## src/rtl/drive_strobe_decoder_pkg.sv

```systemverilog
// Shared definitions for the drive-strobe decoder slice.
//   CODE_W  : width of the binary source code
//   DATA_W  : width of the one-hot drive-enable vector
//   CNT_W   : width of the pulse/gap down-counter
//   state_e : controller states
package drive_strobe_decoder_pkg;

   localparam int CODE_W = 3;
   localparam int DATA_W = 8;
   localparam int CNT_W  = 4;

   typedef enum logic [1:0] {
      S_IDLE  = 2'd0,
      S_DRIVE = 2'd1,
      S_GAP   = 2'd2
   } state_e;

endpackage

```

## src/rtl/drive_strobe_decoder_decode_3_8.sv

```systemverilog
// Purely combinational binary-to-one-hot decoder; the inverse of the 8-to-3
// encoder used on the bus side.
//   code_i   : binary index
//   onehot_o : one-hot vector with bit code_i set
module decode_3_8
   import drive_strobe_decoder_pkg::*;
(
   input  logic [CODE_W-1:0] code_i,
   output logic [DATA_W-1:0] onehot_o
);

   always_comb begin
      onehot_o         = '0;
      onehot_o[code_i] = 1'b1;
   end

endmodule

```

## src/rtl/drive_strobe_decoder.sv

```systemverilog
// Registered 3-to-8 decoder for bus-drive enables with break-before-make.
// An accepted Code drives its one-hot enable for PULSE_CYCLES cycles (longer
// while Hold is high at the end of the pulse), followed by GAP_CYCLES of
// all-zero output before the next Code can be accepted.
//   clk   : rising-edge clock
//   clr   : synchronous active-low reset
//   Code  : binary index of the source to enable
//   Valid : Code is presented
//   Ready : block can accept Code this cycle (decoded from state and clr)
//   Hold  : extends the current pulse while high
//   Data  : registered one-hot drive enables
//   Busy  : registered, high in DRIVE or GAP
//   Done  : registered single-cycle pulse when a drive ends
module drive_strobe_decoder
   import drive_strobe_decoder_pkg::*;
#(
   parameter int unsigned PULSE_CYCLES = 1,
   parameter int unsigned GAP_CYCLES   = 1
) (
   input  logic              clk,
   input  logic              clr,
   input  logic [CODE_W-1:0] Code,
   input  logic              Valid,
   output logic              Ready,
   input  logic              Hold,
   output logic [DATA_W-1:0] Data,
   output logic              Busy,
   output logic              Done
);

   if (PULSE_CYCLES < 1 || PULSE_CYCLES > 15) begin : g_bad_pulse
      $error("drive_strobe_decoder: PULSE_CYCLES must be in 1..15");
   end
   if (GAP_CYCLES < 1 || GAP_CYCLES > 15) begin : g_bad_gap
      $error("drive_strobe_decoder: GAP_CYCLES must be in 1..15");
   end

   localparam logic [CNT_W-1:0] PULSE_LD = CNT_W'(PULSE_CYCLES - 1);
   localparam logic [CNT_W-1:0] GAP_LD   = CNT_W'(GAP_CYCLES - 1);

   state_e              state_q, state_d;
   logic [CNT_W-1:0]    cnt_q,   cnt_d;
   logic [CODE_W-1:0]   code_q,  code_d;
   logic [DATA_W-1:0]   data_q,  data_d;
   logic                busy_q,  busy_d;
   logic                done_q,  done_d;
   logic [DATA_W-1:0]   onehot;

   assign Ready = clr & (state_q == S_IDLE);

   // Decoding the next latched code lets Data be valid from the accept edge.
   decode_3_8 u_decode (
      .code_i   (code_d),
      .onehot_o (onehot)
   );

   always_comb begin
      state_d = state_q;
      cnt_d   = cnt_q;
      code_d  = code_q;
      done_d  = 1'b0;
      unique case (state_q)
         S_IDLE: begin
            if (Valid && Ready) begin
               state_d = S_DRIVE;
               cnt_d   = PULSE_LD;
               code_d  = Code;
            end
         end
         S_DRIVE: begin
            if (cnt_q != '0) begin
               cnt_d = cnt_q - 1'b1;
            end else if (!Hold) begin
               state_d = S_GAP;
               cnt_d   = GAP_LD;
               done_d  = 1'b1;
            end
         end
         S_GAP: begin
            if (cnt_q != '0) begin
               cnt_d = cnt_q - 1'b1;
            end else begin
               state_d = S_IDLE;
            end
         end
         default: begin
            state_d = S_IDLE;
            cnt_d   = '0;
         end
      endcase
      data_d = (state_d == S_DRIVE) ? onehot : '0;
      busy_d = (state_d != S_IDLE);
   end

   always_ff @(posedge clk) begin
      if (!clr) begin
         state_q <= S_IDLE;
         cnt_q   <= '0;
         code_q  <= '0;
         data_q  <= '0;
         busy_q  <= 1'b0;
         done_q  <= 1'b0;
      end else begin
         state_q <= state_d;
         cnt_q   <= cnt_d;
         code_q  <= code_d;
         data_q  <= data_d;
         busy_q  <= busy_d;
         done_q  <= done_d;
      end
   end

   assign Data = data_q;
   assign Busy = busy_q;
   assign Done = done_q;

endmodule

```

## config.mk

```make
export PLATFORM = ihp-sg13g2
export DESIGN_NAME = drive_strobe_decoder
export DESIGN_NICKNAME = d
export VERILOG_FILES = /design/src/rtl/drive_strobe_decoder_pkg.sv /design/src/rtl/drive_strobe_decoder_decode_3_8.sv /design/src/rtl/drive_strobe_decoder.sv
export SDC_FILE = /design/constraint.sdc
export NUM_CORES = 1
export LEC_CHECK = 0
export BUFFER_PORTS_ARGS = -buffer_cell sg13g2_buf_2
export CAP_MARGIN = 20
export CORE_MARGIN = 35
export CORE_UTILIZATION = 40
export CTS_CLUSTER_SIZE = 5
export DETAILED_ROUTE_END_ITERATION = 12
export PLACE_DENSITY_LB_ADDON = 0.08
export SETUP_SLACK_MARGIN = 0.15
export SLEW_MARGIN = 20
export SYNTH_ARGS = -nofsm -noshare
export SYNTH_HDL_FRONTEND = slang
export SYNTH_SLANG_ARGS = --single-unit
```

## constraint.sdc

```tcl
create_clock -name clk -period 1.1 [get_ports clk]
set_input_delay 0.11 -clock clk [delete_from_list [all_inputs] [get_ports clk]]
set_output_delay 0.11 -clock clk [all_outputs]
set_load 0.02 [all_outputs]
```

* Word-level counts from Yosys, hierarchy flattened
Index checks and enable logic that the tools add are counted.
** Storage, ports and cells
- Register bits :: 19
- Bits in latches :: 0
- RAM bits :: 0
- Memory bits (read-only) :: 0
- Input bits :: 7
- Output and inout port bits :: 11
- Logic and storage cells :: 41
- Memories :: 0
** Cells by class
- $add $sub $neg :: 1
- Multiply operators :: 0
- Divide/modulo/power cells :: 0
- $lt $le $gt $ge :: 2
- Equal/unequal tests :: 6
- Shifts and indexed selects :: 0
- Multiplexer cells :: 15
- Bitwise logic cells :: 3
- Reduce and logical (&&, ||, !) cells :: 8
** Operators by type and width (count)
- $mux 4 :: 4
- $pmux 4 s3 :: 1
- $mux 2 :: 4
- $mux 3 :: 2
- $pmux 2 s3 :: 1
- $eq 2x1->1 const B :: 2
- $lt 3x4->1 const B :: 1
- $reduce_bool 4->1 :: 1
- $sub 4x1->4 const B :: 1
- $demux 1 s3 :: 1
- $ge 3x1->1 const B :: 1
- $ne 3x3->1 const B :: 1
- $reduce_and 3->1 :: 1
- $reduce_or 3->1 :: 1
- $eq 2x2->1 const B :: 1
- $logic_and 1x1->1 :: 2
- $logic_not 2->1 :: 1
- $mux 1 :: 2
- $ne 2x1->1 const B :: 1
- $ne 2x2->1 const B :: 1
- $not 1->1 :: 2
- $reduce_and 2->1 :: 1
- $reduce_bool 2->1 :: 1
- $and 1x1->1 :: 1

* Longest topological paths before layout
Gate-level depths: netlist of the first run.
- Word-level depth :: 9
- Depth in mapped cells :: 5
- Mapped depth without buffers :: 4

* By module
Synthesis of the first run repeated with hierarchy kept, for this count alone.
** Unflattened totals
- Cells, all modules :: 95
- Area total of the unflattened synthesis :: 1681.9 um^2
** By module, submodules not included
- drive_strobe_decoder :: times used 1, cells an instance 83, area each 1580.3 um^2, seq. area each 930.8 um^2
- decode_3_8 :: times used 1, cells an instance 12, area each 101.6 um^2, seq. area each 0.0 um^2

* Worst setup path before layout of the first run
OpenSTA, ideal clock, no wires.
- Path type :: register to register
- Start :: register state_q[1]
- End :: register data_q[1] (netlist: Data[1])
- Library setup time :: 0.133 ns
- Arrival :: 0.774 ns
- Required time :: 0.967 ns
- Path slack :: 0.193 ns
- Stages on the path, launching flop included :: 5
- Path buffers :: 0
- Period minus slack after synthesis :: 0.907 ns
- Cells stage by stage :: dfrbpq_1 > nand2b_2 > o21ai_1 > nand4_1 > nor3_1
** On the way
- Longest elaborated chain between the ends :: 9
- Elaborated cells between the ends (all ways) :: 19
- Those cells by class :: order compare (2); eq/ne (3); mux (9); bitwise (1); reduce/logical (4)
** Ends and longest elaborated chain
- start, declared :: line drive_strobe_decoder.sv:41 : state_e state_q, state_d;
- start signal, assigned :: line drive_strobe_decoder.sv:104 : state_q <= state_d;
- $logic_not 2->1 :: line drive_strobe_decoder.sv:49, drive_strobe_decoder.sv:62
- $and 1x1->1 :: line drive_strobe_decoder.sv:49 : assign Ready = clr & (state_q == S_IDLE);
- $logic_and 1x1->1 :: line drive_strobe_decoder.sv:64 : if (Valid && Ready) begin
- $mux 3 :: line drive_strobe_decoder.sv:64
- $mux 3 :: line drive_strobe_decoder.sv:62 : unique case (state_q)
- $lt 3x4->1 (not written as such) / $ge 3x1->1 (equally long branches) :: line drive_strobe_decoder_decode_3_8.sv:14 : onehot_o[code_i] = 1'b1;
- $logic_and 1x1->1 (not written as such) :: line drive_strobe_decoder_decode_3_8.sv:14
- $mux 1 (not written as such) :: line drive_strobe_decoder_decode_3_8.sv:14
- $demux 1 s3 :: line drive_strobe_decoder_decode_3_8.sv:14
- end signal, assigned :: line drive_strobe_decoder.sv:107 : data_q <= data_d;
- end, declared :: line drive_strobe_decoder.sv:44 : logic [DATA_W-1:0] data_q, data_d;
Parallel ways exist; a longest one is shown, timed or not.
A chain may end at the register's enable or synchronous reset.

* Final worst setup path of the first run
- Start :: register cnt_q[3]
- End :: register cnt_q[1]
** On the way
- Longest elaborated chain between the ends :: 3
- Elaborated cells between the ends (all ways) :: 6
- Those cells by class :: eq/ne (2); mux (2); reduce/logical (2)
** Ends and longest elaborated chain
- start, declared :: line drive_strobe_decoder.sv:42 : logic [CNT_W-1:0] cnt_q, cnt_d;
- start signal, assigned :: line drive_strobe_decoder.sv:105 : cnt_q <= cnt_d;
- $reduce_bool 4->1 * :: line drive_strobe_decoder.sv:71, drive_strobe_decoder.sv:80
- $ne 3x3->1 (no source line) (tied with other cells)
- $reduce_and 3->1 (no source line) / $pmux 4 s3 (equally long branches)
Every way passes the cells marked *; elsewhere a longest branch is shown, timed or not.

==> results of run 1 <==
metrics by stage:
step	util	std cells	instance area [um2]	worst slack, ns
global route	0.572	153	2190	0.0636
global placement	0.505	129	1930	0.0186
floorplan	-	106	1740	0.193
CTS	0.551	148	2110	0.137
finish	0.572	153	2190	0.108
detailed placement	0.505	129	1930	0.0114
worst max-delay path by stage:
stage	endpoint	slack, ns	cells after the start
after floorplan	Data[1]	0.19	4
after global placement	Data[2]	0.02	4
after detailed placement	Data[4]	0.01	4
after CTS	cnt_q[2]	0.14	4
after global routing	cnt_q[2]	0.06	4
final	cnt_q[1]	0.11	4
logic make-up after synthesis:
kind of cell / after synthesis / synth area share
buffers and inverters: 4 / 0.0191
AO/OA/AOI/OAI: 18 / 0.106
flip-flops: 19 / 0.578
other: 1 / 0.00450
XOR/XNOR: 1 / 0.00901
AND/OR/NAND/NOR: 45 / 0.284
flip-flops by register name, indices dropped and copies added (netlist names):
name	count
Done	1
cnt_q	4
state_q	2
code_q	3
Busy	1
Data	8
where the power goes:
part / total, uW / internal (uW) / switching [uW]
Sequential: 965 / 960 / 5.55
Clock: 230 / 92.8 / 137
Combinational: 149 / 64.5 / 84.0
layout make-up:
class | count | area [um2] | share of cell area
inverter | 3 | 16.3 | 0.00745
sequential | 19 | 940 | 0.429
clock inverter | 1 | 5.44 | 0.00248
tie | 19 | 138 | 0.0629
multi-input combinational | 64 | 668 | 0.305
timing repair buffer | 42 | 379 | 0.173
clock buffer | 5 | 45.4 | 0.0207
layer usage:
metal,up-vias,wire (um),global-route usage
Metal5,-,0,0
Metal4,0,104,0
Metal3,20,1220,0.0345
Metal2,360,1970,0.0742
Metal1,439,-,-
synth_stat cells, types with 2 or more instances:
cell type and count:
dfrbpq_1 19, nor2_1 10, o21ai_1 9, a21oi_1 7
and4_1 5, nor3_1 5, nand2b_1 4, inv_1 3
nand2_1 3, nand3_1 3, nor2b_1 3, and3_1 2
nor2b_2 2, or2_1 2
worst max-delay path, stage by stage, from the launching register on:
cell and delay, ns:
dfrbpq_2 0.20, or4_1 0.23, a221oi_1 0.24, nor2_2 0.12, a21oi_1 0.08
what timing repair did:
item / CTS / global route
pin swaps: 9 / 12
setup buffers: 13 / 5
gates resized for setup: 10 / 8
endpoints found under the hold margin: 0 / 0
setup endpoints to repair: 13 / 15
gates cloned: 0 / 0
hold buffers: 0 / 0
==> impl_metrics.toml, run 1 <==
[layout]
final_cell_mix = "buf_2 (28), tiehi (19), buf_1 (17)"
final_layout_size_suffix_gt1_frac = 0.294
area_growth_pct = 36.0
final_common_cell = "buf_2"
nFillCells = 238
antenna_cells = 0
nets = 161

[worst_hold_path]
hold_depth = 3
hold_start = "Code[0]"
hold_path_class = "in -> reg"
min_to = "code_q[0]"

[global_route]
grt_pass1_wl_mm = 4.99
grt_pass1_vias = 799
grt_max_degree = 9
antenna_found_initial = 0
grt_use_total = 0.0261
grt-ovfl-total = 0

[sta]
hold_viol = 0
setup_tns_ns = 0
fin_skew_ns = 0.00928
period_needed_ns = 0.992
hold_ws_ns = 0.123
slew_violations = 0
tightest_slew_ns = 0.235
fmax_ghz = 1.01
rsz0062_at_grt = "yes"
setup_viol = 0
drv_fanout = 0
relSlewSlack = 0.906
finalCritPeriodShare = 0.902

[detailed_routing]
vias = 819
post_drt_wl_per_cell_um = 21.6
drc = 0
drtAntennaViolNets = 0
drt-initial-drc-count = 41
via_per_inst = 5.35
firstDrtPassIters = 4
wl_mm = 3.30

[yosys]
synth_ff_type = "dfrbpq_1"
synth_area_um2 = 1610
seq_area_frac_synth = 0.578
synth_area_leaders = "dfrbpq_1 (58%), o21ai_1 (5.1%), and4_1 (4.5%)"
syn_area_per_cell_um2 = 18.3
ys_ff_latch = 19
synthDistinctLibCells = 25
synth_warnings = 1
syn_inst = 88
synth_top_cell_by_area = "dfrbpq_1"
synth_top_area_frac = 0.578

[worst_setup_path]
critPathCaptureType = "register"
cp.required_ns = 1.17
cp-startpoint = "cnt_q[3]"
worstReg2RegEnd = "cnt_q[1]"
start_kind = "register"
r2r-start = "cnt_q[3]"
rr_worst_depth = 4
critical_path_class = "reg -> reg"
arrival_ns = 1.06
cp_max_fo = 3
rrSetupSlack_ns = 0.11

[floorplanning]
start_util = 0.420
die_w_um = 133
core_um2 = 3830
tap-cell-count = 0
die_y_um = 133
io_pins = 18
die-area_um2 = 17800
std_cell_rows = 16

[clock_tree]
clockRootBuffer = "buf_2"
cts_buffers = 5
clk_pin_slew_ns = 0.06
clk-insertion-delay-late_ns = 0.19
cts_tree = "built"
clock_path_buffers = 2
clkSinkCount = 19
cts_htree_levels = 2

[place]
portBuffers = 17
dp_hpwl_mm = 2.42
gp_congestion = 0.466

[pwr]
ir_drop_v = 0.00402
p_per_area_nw_per_um2 = 613
power.leakage_uw = 0.108
power_uw = 1340

[status]
status = "completed"

[run]
cap_violations = 0
Power figures use the tool's default switching activity.
==> inputs of run 2 (changes only) <==
--- a/config.mk
+++ b/config.mk
@@ -7,7 +7,6 @@
 export LEC_CHECK = 0
 export BUFFER_PORTS_ARGS = -buffer_cell sg13g2_buf_2
 export CAP_MARGIN = 20
-export CORE_MARGIN = 35
 export CORE_UTILIZATION = 40
 export CTS_CLUSTER_SIZE = 5
 export DETAILED_ROUTE_END_ITERATION = 12
==> run 2 against run 1 <==
Count of clock-buffer cells in the layout did not move; power about the same; sequential share of layout area up 0.83 points; non-clock buffer count down 3.
==> impl_metrics.toml, run 2 (same netlist as run 1, synthesis figures left out) <==
[clock_tree]
cts_tree = "built"
clkSinkCount = 19
clock_path_buffers = 2
clockRootBuffer = "buf_2"
clk-insertion-delay-late_ns = 0.20
clk_pin_slew_ns = 0.06
cts_buffers = 5
hold_buffers = 0
cts_htree_levels = 2

[sta]
period_needed_ns = 0.983
setup_viol = 0
slew_violations = 0
fmax_ghz = 1.02
drv_fanout = 0
rsz0062_at_grt = "yes"
relSlewSlack = 0.914
finalCritPeriodShare = 0.894
tightest_slew_ns = 0.216
fin_skew_ns = 0.0127
setup_tns_ns = 0
hold_viol = 0
hold_ws_ns = 0.110

[worst_setup_path]
slowest_delay_ns = 0.21
arrival_ns = 1.06
crit_path_top_delay_cell = "dfrbpq_2"
critical_path_class = "reg -> reg"
cp_max_fo = 4
rrSetupSlack_ns = 0.12
critPathTopFamily = "simple AND/OR/NAND/NOR gates"
cp.buffers_inverters = 2
critPathCaptureType = "register"
start_kind = "register"
crit_chain = "nand2b_2 > o21ai_1 > buf_1 > buf_2 > and4_1"
cp.required_ns = 1.18

[floorplanning]
tap-cell-count = 0
std_cell_rows = 16
io_pins = 18
core_um2 = 3800
die_y_um = 98.5
die_w_um = 98.5
start_util = 0.424
die-area_um2 = 9700

[global_route]
grt_use_total = 0.0465
grt_busiest_layer = "Metal2"
grt_pass1_vias = 785
grt_pass1_wl_mm = 4.59
use_metal4 = 0.00311
grtUsagemetal3 = 0.0735
grt_max_degree = 9
grt-ovfl-total = 0
metal2_usage = 0.115
antenna_found_initial = 0

[pwr]
power.leakage_uw = 0.112
power_uw = 1340
p_clk_frac = 0.181
comb_power_share = 0.102
p_per_area_nw_per_um2 = 625
p_int_uw = 1110
swShare = 0.174
ir_drop_v = 0.00388
power_frac_seq = 0.717
switching_power_uw = 234

[detailed_routing]
post_drt_wl_per_cell_um = 19.3
via_per_inst = 5.35
wl_mm = 2.89
drt-initial-drc-count = 97
drc = 0
drtAntennaViolNets = 0
vias = 802
firstDrtPassIters = 4

[layout]
final_layout_size_suffix_gt1_frac = 0.273
largest_register_ffs = 8
area_growth_pct = 33.4
nets = 158
antenna_cells = 0
final_common_cell = "buf_2"
final_cell_mix = "buf_2 (25), tiehi (19), buf_1 (17)"
finalNonFillerCells = 150

[status]
status = "completed"

[place]
portBuffers = 17
dp_hpwl_mm = 2.12
gp_congestion = 0.436
dp_cells = 129

[worst_hold_path]
hold_path_class = "in -> reg"

[run]
cap_violations = 0
-- run 2: cell types whose count changed in the layout (fill, tap and decap cells not counted), sizes merged --
| cell | delta |
|---|---|
| buf | -3 |
-- run 2: area by class of cell --
class / instances / area, um2
multi-input combinational: 64 / 662
fill: 219 / 1650
clock inverter: 1 / 5.44
tie: 19 / 138
inverter: 3 / 16.3
timing repair buffer: 39 / 343
sequential: 19 / 940
clock buffer: 5 / 45.4
-- run 2: through the flow --
step	setup WS [ns]	cell area, um2	util
after floorplan	0.193	1740	-
after CTS	0.111	2060	0.543
after global routing	0.0162	2150	0.565
final	0.117	2150	0.565
after global placement	0.0549	1930	0.508
after detailed placement	0.0649	1930	0.508
-- run 2: power by group through the flow --
| stage | Sequential (uW) | Combinational, uW | Clock, uW |
|---|---|---|---|
| 6_report | 963 | 136 | 243 |
| 5_1_grt | 962 | 153 | 285 |
| 4_1_cts | 962 | 124 | 252 |
| 3_5_place_dp | 978 | 115 | 0 |
| 3_3_place_gp | 977 | 115 | 0 |
| 2_1_floorplan | 985 | 66.6 | 0 |
-- run 2: worst paths after layout --
check | start | endpoint | cells past startpoint
max | state_q[1] | Data[2] | 5
max reg2reg | state_q[1] | Data[2] | 5
min | Code[0] | code_q[0] | 3
min reg2reg | cnt_q[3] | cnt_q[3] | 2
-- run 2: worst register-to-register path, stage by stage, from the launching register on --
cell	delay [ns]
dfrbpq_2	0.21
nand2b_2	0.14
o21ai_1	0.20
buf_1	0.12
buf_2	0.08
and4_1	0.14
-- run 2: layer usage --
layer | wire, um | vias up
Metal4 | 146 | 0
Metal5 | 0 | -
Metal3 | 1250 | 28
Metal2 | 1500 | 340
Metal1 | - | 434
-- run 2: repair_timing --
action | CTS | global route
setup buffers | 8 | 7
gates resized for setup | 9 | 7
pin swaps | 11 | 7
endpoints found under the setup margin | 13 | 13
